### config.mk
export PLATFORM = ihp-sg13g2
export DESIGN_NAME = knob_button_frontend
export DESIGN_NICKNAME = d
export VERILOG_FILES = /design/src/rtl/knob_button_frontend.sv
export SDC_FILE = /design/constraint.sdc
export NUM_CORES = 1
export LEC_CHECK = 0
export BUFFER_PORTS_ARGS = -buffer_cell sg13g2_buf_2
export CORE_UTILIZATION = 45
export CTS_CLUSTER_DIAMETER = 200
export DETAILED_ROUTE_END_ITERATION = 8
export PLACE_DENSITY = 0.72
export RECOVER_POWER = 50
export SLEW_MARGIN = 20
export SYNTH_ARGS = -nofsm -noshare
export SYNTH_HDL_FRONTEND = slang
export SYNTH_SLANG_ARGS = --single-unit
### constraint.sdc
create_clock -name clk -period 1.6 [get_ports clk]
set_input_delay 0.32 -clock clk [delete_from_list [all_inputs] [get_ports clk]]
set_output_delay 0.32 -clock clk [all_outputs]
set_load 0.01 [all_outputs]
### src/rtl/knob_button_frontend.sv
// -----------------------------------------------------------------------------
// knob_button_frontend
//   User-input front end for the exposure-meter UI. Decodes a quadrature rotary
//   encoder into detent steps and turns a bouncy active-low pushbutton into a
//   debounced level plus short / medium / long press events for the menu FSM.
//
// Ports
//   clk        in   system clock
//   rst        in   synchronous reset, active high
//   ena        in   block enable; when low all event pulses are suppressed
//   enc_a      in   encoder channel A (asynchronous)
//   enc_b      in   encoder channel B (asynchronous)
//   btn_n      in   pushbutton, active low, asynchronous and bouncy
//   enc_step   out  one-cycle pulse per detent
//   enc_dir    out  direction of the last step, 1 = CW (A leads)
//   enc_err    out  one-cycle pulse when A and B change in the same sample
//   btn_level  out  debounced button level, 1 = pressed
//   btn_short  out  one-cycle pulse on release of a short press
//   btn_medium out  one-cycle pulse on release of a medium press
//   btn_long   out  one-cycle pulse when a press reaches the long threshold
// -----------------------------------------------------------------------------
module knob_button_frontend #(
  parameter int SYNC_STAGES   = 2,
  parameter int STEPS_PER_DET = 4,
  parameter int DIR_INV       = 0,
  parameter int DEB_CYC       = 16,
  parameter int SHORT_MAX     = 200,
  parameter int LONG_CYC      = 600,
  parameter int CNT_W         = 16
) (
  input  logic clk,
  input  logic rst,
  input  logic ena,
  input  logic enc_a,
  input  logic enc_b,
  input  logic btn_n,
  output logic enc_step,
  output logic enc_dir,
  output logic enc_err,
  output logic btn_level,
  output logic btn_short,
  output logic btn_medium,
  output logic btn_long
);

  typedef enum logic [1:0] {
    ST_IDLE,
    ST_PRESSED,
    ST_LONG_HELD
  } press_state_e;

  localparam logic signed [3:0] STEP_P  = 4'(STEPS_PER_DET);
  localparam logic signed [3:0] STEP_N  = -STEP_P;
  localparam logic              DIR_BIT = (DIR_INV != 0);
  localparam logic [CNT_W-1:0]  DEB_M1  = CNT_W'(DEB_CYC - 1);
  localparam logic [CNT_W-1:0]  SHORT_T = CNT_W'(SHORT_MAX);
  localparam logic [CNT_W-1:0]  LONG_M1 = CNT_W'(LONG_CYC - 1);

  // Position of an {A,B} sample along the CW Gray sequence 00->10->11->01.
  function automatic logic [1:0] quad_pos(input logic [1:0] ab);
    case (ab)
      2'b00:   quad_pos = 2'd0;
      2'b10:   quad_pos = 2'd1;
      2'b11:   quad_pos = 2'd2;
      default: quad_pos = 2'd3;
    endcase
  endfunction

  // State registers
  logic [SYNC_STAGES-1:0] a_sync_q, b_sync_q, bn_sync_q;
  logic [1:0]             ab_prev_q;
  logic signed [3:0]      acc_q, acc_d;
  logic                   enc_step_q, enc_step_d;
  logic                   enc_dir_q, enc_dir_d;
  logic                   enc_err_q, enc_err_d;
  logic [CNT_W-1:0]       deb_cnt_q, deb_cnt_d;
  logic                   level_q, level_d;
  press_state_e           state_q, state_d;
  logic [CNT_W-1:0]       timer_q, timer_d;
  logic                   short_q, short_d;
  logic                   medium_q, medium_d;
  logic                   long_q, long_d;

  // Combinational helpers
  logic [1:0]        ab_cur;
  logic [1:0]        pos_diff;
  logic signed [3:0] acc_next;
  logic              btn_raw;
  logic              deb_rise, deb_fall;

  assign ab_cur   = {a_sync_q[SYNC_STAGES-1], b_sync_q[SYNC_STAGES-1]};
  assign pos_diff = quad_pos(ab_cur) - quad_pos(ab_prev_q);
  assign btn_raw  = ~bn_sync_q[SYNC_STAGES-1];

  // Encoder: +1 / -1 per legal quarter step, a jump of two positions is an error.
  // NOTE: every signal written here gets a default first, so no path leaves a
  // value unassigned and no latch is inferred.
  always_comb begin
    acc_next   = acc_q;
    acc_d      = acc_q;
    enc_step_d = 1'b0;
    enc_dir_d  = enc_dir_q;
    enc_err_d  = 1'b0;
    if (pos_diff == 2'd1) begin
      acc_next = acc_q + 4'sd1;
    end else if (pos_diff == 2'd3) begin
      acc_next = acc_q - 4'sd1;
    end
    if (!ena) begin
      acc_d = '0;
    end else if (pos_diff == 2'd2) begin
      enc_err_d = 1'b1;
    end else if (acc_next == STEP_P) begin
      enc_step_d = 1'b1;
      enc_dir_d  = 1'b1 ^ DIR_BIT;
      acc_d      = '0;
    end else if (acc_next == STEP_N) begin
      enc_step_d = 1'b1;
      enc_dir_d  = 1'b0 ^ DIR_BIT;
      acc_d      = '0;
    end else begin
      acc_d = acc_next;
    end
  end

  // Debouncer: the level only follows the raw input after DEB_CYC consecutive
  // disagreeing samples. The rise/fall strobes feed the press FSM in the same
  // cycle the level register updates.
  always_comb begin
    deb_cnt_d = deb_cnt_q;
    level_d   = level_q;
    deb_rise  = 1'b0;
    deb_fall  = 1'b0;
    if (btn_raw == level_q) begin
      deb_cnt_d = '0;
    end else if (deb_cnt_q == DEB_M1) begin
      level_d   = btn_raw;
      deb_cnt_d = '0;
      deb_rise  = btn_raw;
      deb_fall  = ~btn_raw;
    end else if (deb_cnt_q != '1) begin
      deb_cnt_d = deb_cnt_q + 1'b1;
    end
  end

  // Press classifier. The long threshold is tested before the release so a
  // release landing on the threshold cycle reports long only.
  always_comb begin
    state_d  = state_q;
    timer_d  = timer_q;
    short_d  = 1'b0;
    medium_d = 1'b0;
    long_d   = 1'b0;
    if (!ena) begin
      state_d = ST_IDLE;
      timer_d = '0;
    end else begin
      case (state_q)
        ST_IDLE: begin
          if (deb_rise) begin
            state_d = ST_PRESSED;
            timer_d = '0;
          end
        end
        ST_PRESSED: begin
          if (timer_q != '1) timer_d = timer_q + 1'b1;
          if (timer_q == LONG_M1) begin
            long_d  = 1'b1;
            state_d = deb_fall ? ST_IDLE : ST_LONG_HELD;
          end else if (deb_fall) begin
            state_d = ST_IDLE;
            if (timer_q < SHORT_T) short_d  = 1'b1;
            else                   medium_d = 1'b1;
          end
        end
        ST_LONG_HELD: begin
          if (deb_fall) state_d = ST_IDLE;
        end
        default: state_d = ST_IDLE;
      endcase
    end
  end

  // NOTE: state is updated with non-blocking assignments so every register
  // samples the pre-edge value of every other, independent of statement order.
  always_ff @(posedge clk) begin
    // NOTE: reset is synchronous; the synchronisers load the idle pin levels
    // (A=0, B=0, button released) so no spurious edge follows reset.
    if (rst) begin
      a_sync_q   <= '0;
      b_sync_q   <= '0;
      bn_sync_q  <= '1;
      ab_prev_q  <= 2'b00;
      acc_q      <= '0;
      enc_step_q <= 1'b0;
      enc_dir_q  <= 1'b0;
      enc_err_q  <= 1'b0;
      deb_cnt_q  <= '0;
      level_q    <= 1'b0;
      state_q    <= ST_IDLE;
      timer_q    <= '0;
      short_q    <= 1'b0;
      medium_q   <= 1'b0;
      long_q     <= 1'b0;
    end else begin
      a_sync_q   <= {a_sync_q[SYNC_STAGES-2:0], enc_a};
      b_sync_q   <= {b_sync_q[SYNC_STAGES-2:0], enc_b};
      bn_sync_q  <= {bn_sync_q[SYNC_STAGES-2:0], btn_n};
      ab_prev_q  <= ab_cur;
      acc_q      <= acc_d;
      enc_step_q <= enc_step_d;
      enc_dir_q  <= enc_dir_d;
      enc_err_q  <= enc_err_d;
      deb_cnt_q  <= deb_cnt_d;
      level_q    <= level_d;
      state_q    <= state_d;
      timer_q    <= timer_d;
      short_q    <= short_d;
      medium_q   <= medium_d;
      long_q     <= long_d;
    end
  end

  assign enc_step   = enc_step_q;
  assign enc_dir    = enc_dir_q;
  assign enc_err    = enc_err_q;
  assign btn_level  = level_q;
  assign btn_short  = short_q;
  assign btn_medium = medium_q;
  assign btn_long   = long_q;

endmodule

==> results of run 1 <==
-- final timing paths --
path,endpoint,slack [ns]
setup / recovery,timer_q[1],0.20
hold / removal,a_sync_q[0],0.24
setup reg to reg,timer_q[1],0.20
hold reg to reg,b_sync_q[1],0.26
-- synthesized netlist by cell type --
| master | number | area [um^2] |
|---|---|---|
| dfrbpq_1 | 53 | 2600 |
| a21oi_1 | 30 | 272 |
| nor2_1 | 26 | 189 |
| nand2_1 | 24 | 174 |
| inv_1 | 19 | 103 |
| nand3_1 | 17 | 154 |
| o21ai_1 | 16 | 145 |
| nor3_1 | 15 | 136 |
| xnor2_1 | 14 | 203 |
| nand4_1 | 10 | 109 |
| nor4_1 | 9 | 98.0 |
| nor2b_1 | 8 | 72.6 |
| and2_1 | 7 | 63.5 |
| nand2b_1 | 7 | 63.5 |
| and3_1 | 6 | 76.2 |
| buf_1 | 6 | 43.5 |
| mux2_1 | 6 | 109 |
| or2_1 | 6 | 54.4 |
| and4_1 | 5 | 72.6 |
| xor2_1 | 5 | 72.6 |
| a21o_1 | 4 | 50.8 |
| a221oi_1 | 4 | 58.1 |
| a22oi_1 | 3 | 32.5 |
| and3_2 | 2 | 25.4 |
| buf_2 | 2 | 18.1 |
| or4_1 | 2 | 29.0 |
| a21o_2 | 1 | 14.5 |
| buf_4 | 1 | 14.5 |
| nand2b_2 | 1 | 14.5 |
| nand3b_1 | 1 | 12.7 |
| nor2b_2 | 1 | 12.7 |
| nor4_2 | 1 | 21.8 |
| tiehi | 1 | 7.26 |
-- area by class of cell --
class	instances	area share (%)
multi-input combinational	231	40.5
tie	53	6.66
sequential	53	45.0
clock buffer	9	2.26
clock inverter	3	0.283
timing repair buffer	27	3.52
inverter	19	1.79
-- through the flow --
| step | hold WS (ns) | power (mW) | worst slack [ns] | instance area (um^2) | utilization, % |
|---|---|---|---|---|---|
| floorplan | 0.246 | 1.89 | 0.325 | 5500 | - |
| global placement | 0.251 | 1.91 | 0.246 | 5640 | 52.1 |
| detailed placement | 0.251 | 1.91 | 0.202 | 5640 | 52.1 |
| CTS | 0.221 | 2.41 | 0.212 | 5790 | 53.4 |
| global route | 0.206 | 2.46 | 0.0548 | 5770 | 53.3 |
| finish | 0.237 | 2.38 | 0.202 | 5770 | 53.3 |
-- registers in the layout, indices dropped and copies added, names as in the netlist --
signal	flops
btn_long	1
b_sync_q	2
enc_err	1
timer_q	16
btn_medium	1
enc_dir	1
enc_step	1
deb_cnt_q	16
ab_prev_q	2
bn_sync_q	2
acc_q	4
btn_level	1
btn_short	1
a_sync_q	2
state_q	2
-- power by group through the flow --
stage	Sequential (mW)	Clock (mW)	Combinational (mW)
final	1.81	0.486	0.0836
after global routing	1.80	0.563	0.0958
after CTS	1.81	0.519	0.0821
after detailed placement	1.83	0	0.0818
after global placement	1.83	0	0.0799
after floorplan	1.83	0	0.0641
-- per-layer routing --
layer	track usage (%)	up-vias
Metal3	8.18	58
Metal5	0	-
Metal4	0	2
Metal2	15.2	949
Metal1	-	1250
-- critical path: stages (launching register included) --
cell,delay (ns)
dfrbpq_1,0.23
nor4_1,0.27
nand4_1,0.20
nand2b_2,0.22
nand3_1,0.07
buf_1,0.19
a21oi_1,0.10
-- cell families (layout without fill, tap and decap cells) --
family / after synthesis / after routing / share of synthesized area, %
AOI/OAI and AO/OA: 58 / 58 / 11.2
buffers and inverters: 28 / 58 / 3.51
other: 1 / 53 / 0.142
xor gates and xnor gates: 19 / 19 / 5.39
DFF: 53 / 53 / 50.7
muxes: 6 / 6 / 2.13
and+or+nand+nor: 148 / 148 / 26.9
==> results.yml, run 1 <==
placed_design:
  globalplace.congestion: 0.468
  io_buffers: 12
  hpwl_mm: 5.79
  dp_cells: 383
drt:
  vias: 2259
  highest_layer: "Metal5"
  dr.pass1.iters: 4
  first_iter_violations: 182
  dr_wl_metal3_mm: 3.14
  ant_nets: 0
  wl_per_cell_um: 19.3
  drc_errors: 0
  metal2_length_mm: 4.13
  vias_per_cell: 5.72
  drt-total-wl_mm: 7.62
  wl_metal4_um: 311
timing:
  min_period_ns: 1.40
  rsz0062_at_grt: "no"
  relSlewSlack_pct: 88.9
  drv_fanout: 0
  hold_viol_final: 0
  tns_ns: 0
  slew_viol_final: 0
  fin_skew_ns: 0.00337
  post-route-period-util_pct: 87.4
  worst_slew_pin_slew_ns: 0.278
  setup_violations: 0
  fmax_ghz: 0.715
critical_path:
  worstReg2RegStart: "deb_cnt_q[10]"
  critPathMaxFanout: 8
  worstSetupStartpointType: "register"
  r2r_cells: 6
  required_ns: 1.71
  cp-end-kind: "register"
  crit_type: "register to register"
  startpoint: "deb_cnt_q[10]"
  critPathArrivalTime_ns: 1.50
cells_and_area:
  drive_above_1_share_pct: 4.81
  num_antenna_cells: 0
  finalNetCount: 400
  final_cell_mix: "dfrbpq_1 (53), tiehi (53), a21oi_1 (30), nor2_1 (26), nand2_1 (24)"
  area_delta_synth_final_pct: 12.7
  register_area_mm2: 0.00260
  nFillCells: 626
  multi_input_area_mm2: 0.00234
  fin_cells: 395
synth:
  seq_area_frac_synth_pct: 50.7
  synthesis.area_mm2: 0.00512
  synth.avg_cell_area_um2: 16.4
  synth_seq_cells: 53
  syn_inst: 313
  ys_warn_count: 1
  synth.distinct_cells: 33
hold_path:
  hp-start: "enc_a"
  hold_depth: 2
  hp-class: "input port to register"
floorplan:
  die_w_um: 142
  coreArea_mm2: 0.0108
  dieArea_mm2: 0.0201
  taps: 0
  rows: 27
  initial_core_util_pct: 47.3
  design.portCount: 13
  die-height_um: 142
pwr:
  p_sw_uw: 336
  power_frac_seq_pct: 76.0
  pwr-share-comb_pct: 3.5
  p_leak_nw: 329
  p_per_area_mw_per_mm2: 412
  p_int_mw: 2.04
  sw_frac_of_total_pct: 14.1
  ir_drop_v: 0.00258
  p_clk_share_pct: 20.4
global_route:
  grt.total_usage_pct: 5.64
  grt_max_degree: 9
  antenna_found_initial: 0
  first_global_vias: 2263
  grt_pass1_wl_mm: 13.0
  overflow: 0
cts:
  clock-sinks: 53
  clk_latency_ns: 0.23
  ctsHoldBuffers: 0
  cts_buffers: 9
  clkTransAtPathRegs_ns: 0.05
  cts_tree: "built"
  clock_path_buffers: 2
  htree_num_levels: 3
  cts_root_buffer: "buf_4"
  cts_resized: 0
  cts_setup_buffers: 0
flow_run:
  drv_cap: 0
outcome:
  status: "complete, no violations"
No activity file was read; power rests on OpenSTA's default activity.
==> run 2: changes to the inputs <==
--- a/config.mk
+++ b/config.mk
@@ -9,7 +9,8 @@
 export CORE_UTILIZATION = 45
 export CTS_CLUSTER_DIAMETER = 200
 export DETAILED_ROUTE_END_ITERATION = 8
-export PLACE_DENSITY = 0.72
+export GPL_TIMING_DRIVEN = 0
+export PLACE_DENSITY = 0.6
 export RECOVER_POWER = 50
 export SLEW_MARGIN = 20
 export SYNTH_ARGS = -nofsm -noshare
==> results.yml, run 2 (synthesis results as in run 1) <==
outcome:
  status: "complete, no violations"
pwr:
  ir_drop_v: 0.00386
  p_per_area_mw_per_mm2: 409
  p_total_mw: 2.40
  sw_frac_of_total_pct: 14.8
  p_leak_nw: 319
  pwr-share-comb_pct: 3.7
  p_clk_share_pct: 21.0
  power_frac_seq_pct: 75.4
  p_int_mw: 2.04
  p_sw_uw: 354
critical_path:
  r2r_cells: 9
  worstReg2RegStart: "deb_cnt_q[2]"
  critPathSlowestCell: "dfrbpq_1"
  critPathArrivalTime_ns: 1.58
  ff2ff_setup_slack_ns: 0.14
  timing.rr.end: "deb_cnt_q[5]"
  worstPathCellList: "and4_1 -> buf_1 -> nand4_1 -> buf_2 -> nand3_1 -> buf_1 -> buf_2 -> buf_1 -> nor2_1"
  crit_type: "register to register"
  critPathMaxFanout: 8
  critPathMostFrequentCell: "buf_1"
  required_ns: 1.72
  worstSetupStartpointType: "register"
  cp-end-kind: "register"
  slowest_delay_ns: 0.23
drt:
  first_iter_violations: 151
  vias_per_cell: 5.65
  ant_nets: 0
  drc_errors: 0
  dr.pass1.iters: 4
  wl_per_cell_um: 19.2
  vias: 2282
  drt-total-wl_mm: 7.74
cts:
  htree_num_levels: 3
  clk_latency_ns: 0.24
  cts_root_buffer: "buf_4"
  clkTransAtPathRegs_ns: 0.05
  clock_path_buffers: 2
  cts_buffers: 9
  clock-sinks: 53
  cts_tree: "built"
  ctsHoldBuffers: 0
placed_design:
  place_ws_ns: 0.0289
  hpwl_mm: 5.88
  io_buffers: 12
  globalplace.congestion: 0.461
global_route:
  overflow: 0
  grt_pass1_wl_mm: 13.5
  antenna_found_initial: 0
  grt_max_degree: 9
  first_global_vias: 2370
  grt.total_usage_pct: 5.81
timing:
  worst_slew_pin_slew_ns: 0.289
  fmax_ghz: 0.683
  setup_slack_ns: 0.135
  fin_skew_ns: 0.00587
  relSlewSlack_pct: 88.5
  rsz0062_at_grt: "no"
  hold_viol_final: 0
  min_period_ns: 1.46
  post-route-period-util_pct: 91.5
  slew_viol_final: 0
  drv_fanout: 0
  setup_violations: 0
  tns_ns: 0
floorplan:
  coreArea_mm2: 0.0108
  initial_core_util_pct: 47.3
  taps: 0
  die-height_um: 142
  design.portCount: 13
  die_w_um: 142
  rows: 27
  dieArea_mm2: 0.0201
cells_and_area:
  utilization_pct: 54.1
  area_delta_synth_final_pct: 14.4
  final_cell_mix: "dfrbpq_1 (53), tiehi (53), a21oi_1 (30), buf_1 (27), nor2_1 (25)"
  finalNetCount: 409
  drive_above_1_share_pct: 6.19
  num_antenna_cells: 0
  top_regs: "deb_cnt_q: 16 flops, timer_q: 16 flops, acc_q: 4 flops"
hold_path:
  hp-class: "input port to register"
  hold_depth: 2
  min_to: "a_sync_q[0]"
  hp-start: "enc_a"
flow_run:
  drv_cap: 0
run 2: timing repair:
action | in CTS | in global routing
gates resized for setup | 0 | 1
endpoints found under the setup margin | 0 | 18
setup buffers | 0 | 7
run 2: per-layer routing:
layer   share of wire [%]  up-vias  global-route usage [%]  wire length [um]
Metal4                1.1        0                       0                84
Metal1                  -     1270                       -                 -
Metal3                 41       16                    8.47              3150
Metal5                  0        -                       0                 0
Metal2                 58      996                    15.6              4510
run 2: final cells by class:
| type | count | area [um^2] |
|---|---|---|
| inverters | 19 | 103 |
| clock buffers | 9 | 131 |
| fillers | 652 | 4970 |
| flip-flops and latches | 53 | 2600 |
| clock inverters | 3 | 16.3 |
| repair buffers | 27 | 207 |
| plain buffers | 9 | 76.2 |
| tie cells | 53 | 385 |
| multi-input cells | 231 | 2340 |
run 2: critical path, delay by kind of cell (launching register included):
kind	cells	cell delay, ns
flip-flops	1	0.23
buffers and inverters	5	0.69
AND/OR/NAND/NOR	4	0.42
run 2: through the flow:
stage	hold WS (ns)	cell area [um^2]	cells
detailed placement	0.256	5660	385
global route	0.209	5860	404
floorplan	0.246	5500	365
finish	0.235	5860	404
CTS	0.224	5810	397
global placement	0.254	5610	377
run 2: power groups by stage:
stage | combinational, mW | clock [mW] | sequential (mW)
2_1_floorplan | 0.0641 | 0 | 1.83
3_3_place_gp | 0.0812 | 0 | 1.83
3_5_place_dp | 0.0849 | 0 | 1.83
4_1_cts | 0.0853 | 0.528 | 1.80
5_1_grt | 0.0999 | 0.574 | 1.80
6_report | 0.0877 | 0.503 | 1.81
run 2: how the worst max path moves through the flow:
stage,start,to,slack (ns),cells after the start
after global placement,a_sync_q[1],enc_dir,0.11,5
final,deb_cnt_q[2],deb_cnt_q[5],0.14,9
after global routing,deb_cnt_q[1],deb_cnt_q[7],0.009,9
after floorplan,a_sync_q[1],enc_dir,0.32,5
after CTS,deb_cnt_q[10],deb_cnt_q[7],0.007,7
after detailed placement,deb_cnt_q[10],deb_cnt_q[7],0.03,7
==> run 3: changes to the inputs <==
--- a/config.mk
+++ b/config.mk
@@ -5,6 +5,7 @@
 export SDC_FILE = /design/constraint.sdc
 export NUM_CORES = 1
 export LEC_CHECK = 0
+export ABC_AREA = 1
 export BUFFER_PORTS_ARGS = -buffer_cell sg13g2_buf_2
 export CORE_UTILIZATION = 45
 export CTS_CLUSTER_DIAMETER = 200
==> constraint.sdc (replaced) <==
create_clock -name clk -period 1.6 [get_ports clk]
set_input_delay 0.24 -clock clk [delete_from_list [all_inputs] [get_ports clk]]
set_output_delay 0.24 -clock clk [all_outputs]
set_load 0.01 [all_outputs]
==> results.yml, run 3 <==
outcome:
  status: "complete, but fails checks"
  violations: "setup timing"
synth:
  seq_area_frac_synth_pct: 52.3
  synth.most_common_cell: "dfrbpq_1"
  synth_commonest_cells: "dfrbpq_1 (53), nand2_1 (46), inv_1 (45), nand3_1 (45), a21oi_1 (37)"
  synth.distinct_cells: 24
  ys_warn_count: 1
  synthFlopType: "dfrbpq_1"
  yosysTopAreaCellShare_pct: 52.3
  synthTopCellsByArea: "dfrbpq_1 (52%), nand3_1 (8.2%), a21oi_1 (6.8%)"
  syn_inst: 329
  yosys.area.top_type: "dfrbpq_1"
  synth.avg_cell_area_um2: 15.1
  synth_seq_cells: 53
  synthesis.area_mm2: 0.00496
cells_and_area:
  num_antenna_cells: 0
  finalNetCount: 444
  fin_cells: 439
  area_delta_synth_final_pct: 19.6
  final_common_cell: "tiehi"
  top_regs: "deb_cnt_q: 16 flops, timer_q: 16 flops, acc_q: 4 flops"
  drive_above_1_share_pct: 10.3
  final_cell_mix: "tiehi (53), inv_1 (48), dfrbpq_1 (48), nand3_1 (45), nand2_1 (43)"
  utilization_pct: 55.5
  stdcell_area_mm2: 0.00593
hold_path:
  hp-start: "enc_b"
  hp-class: "input port to register"
  hold_depth: 2
drt:
  vias: 2284
  drt-total-wl_mm: 7.43
  dr.pass1.iters: 4
  vias_per_cell: 5.20
  wl_per_cell_um: 16.9
  first_iter_violations: 147
  ant_nets: 0
  drc_errors: 0
global_route:
  overflow: 0
  antenna_found_initial: 0
  grt_pass1_wl_mm: 12.1
  first_global_vias: 2199
  grt_max_degree: 9
  grt.total_usage_pct: 5.39
timing:
  fin_skew_ns: 0.00603
  setup_violations: 2
  worst_slew_pin_slew_ns: 0.192
  hold_ws_ns: 0.152
  drv_fanout: 0
  setup_slack_ns: -0.00493
  min_period_ns: 1.60
  hold_viol_final: 0
  relSlewSlack_pct: 92.4
  rsz0062_at_grt: "yes"
  fmax_ghz: 0.623
  slew_viol_final: 0
  post-route-period-util_pct: 100
critical_path:
  slowest_delay_ns: 0.20
  cp.depth: 14
  required_ns: 1.71
  endpoint: "timer_q[14]"
  worstPathCellList: "nand2_2 -> nor3_2 -> nand4_1 -> buf_2 -> nor3_2 -> nand3_1 -> buf_2 -> nor3_2 -> nand3_1 -> nand2_2 -> buf_8 -> buf_16 -> nand3_1 -> a21oi_1"
  worstReg2RegStart: "timer_q[0]"
  timing.rr.end: "timer_q[14]"
  startpoint: "timer_q[0]"
  crit_type: "register to register"
  cp-end-kind: "register"
  worstSetupStartpointType: "register"
  critPathMaxFanout: 8
  critical_path.top_delay_family: "simple AND/OR/NAND/NOR gates"
  critPathArrivalTime_ns: 1.71
  crit_buf_inv: 4
  critPathSlowestCell: "dfrbpq_2"
  ff2ff_setup_slack_ns: -0.005
  r2r_cells: 14
placed_design:
  globalplace.congestion: 0.453
  placedInstanceArea_mm2: 0.00550
  dp_cells: 400
  hpwl_mm: 5.40
  place_ws_ns: -0.353
  io_buffers: 12
cts:
  cts_tree: "built"
  clock-sinks: 53
  cts_root_buffer: "buf_4"
  clk_latency_ns: 0.24
  ctsHoldBuffers: 0
  cts_buffers: 9
  htree_num_levels: 3
  clock_path_buffers: 2
  clkTransAtPathRegs_ns: 0.05
flow_run:
  drv_cap: 0
floorplan:
  initial_core_util_pct: 46.4
  die_w_um: 140
  rows: 27
  dieArea_mm2: 0.0196
  die-height_um: 140
  taps: 0
  coreArea_mm2: 0.0107
  design.portCount: 13
pwr:
  ir_drop_v: 0.00291
  p_per_area_mw_per_mm2: 400
  p_leak_nw: 311
## run 3: power by group
group          switching (mW)  internal [mW]
clock                   0.283          0.213
combinational          0.0500         0.0253
sequential            0.00474           1.79
total                   0.338           2.03
## run 3: worst register-to-register path: cells and delay by family, from the launching register on
family	cells	stage delay [ns]
AND/OR/NAND/NOR	9	0.82
buffers and inverters	4	0.38
flip-flops	1	0.20
AO/OA/AOI/OAI	1	0.09
## run 3: worst min-delay path by stage
stage	slack [ns]	end
4_1_cts	0.14	a_sync_q[0]
3_3_place_gp	0.25	b_sync_q[1]
3_5_place_dp	0.25	b_sync_q[1]
5_1_grt	0.12	a_sync_q[0]
6_report	0.15	b_sync_q[0]
2_1_floorplan	0.24	a_sync_q[1]
## run 3: layout make-up
cell class                 instances  area (um^2)
clock inverter                     3         16.3
timing repair buffer              46          408
tie                               53          385
inverter                          45          245
clock buffer                       9          131
multi-input combinational        223         2050
buffer                             7         88.9
sequential                        53         2610
fill                             624         4750
## run 3: cells by family (layout without fill, tap and decap cells)
group | count (synthesis) | count (layout) | synth area share, %
buffers and inverters | 52 | 110 | 6.73
AOI/OAI and AO/OA | 45 | 45 | 8.45
xor gates and xnor gates | 12 | 12 | 3.51
DFF | 53 | 53 | 52.3
and+or+nand+nor | 166 | 166 | 28.8
other | 1 | 53 | 0.146
## run 3: stage by stage
| stage | power [mW] | TNS, ns |
|---|---|---|
| after floorplan | 1.88 | 0 |
| after global placement | 1.90 | -2.21 |
| after detailed placement | 1.90 | -4.65 |
| after CTS | 2.40 | -0.387 |
| after global routing | 2.46 | -1.92 |
| final | 2.37 | -0.00502 |
## run 3: repair_timing
action,4_1_cts,5_1_grt
gates resized for setup,12,11
setup buffers,22,8
pin swaps,10,18
endpoints found under the setup margin,28,24
## run 3: layer usage
metal / wire length [um] / share of wire [%] / global-route usage (%)
Metal3: 3040 / 41 / 8.09
Metal4: 249 / 3.4 / 0.0951
Metal5: 0 / 0 / 0
Metal2: 4140 / 56 / 14.1
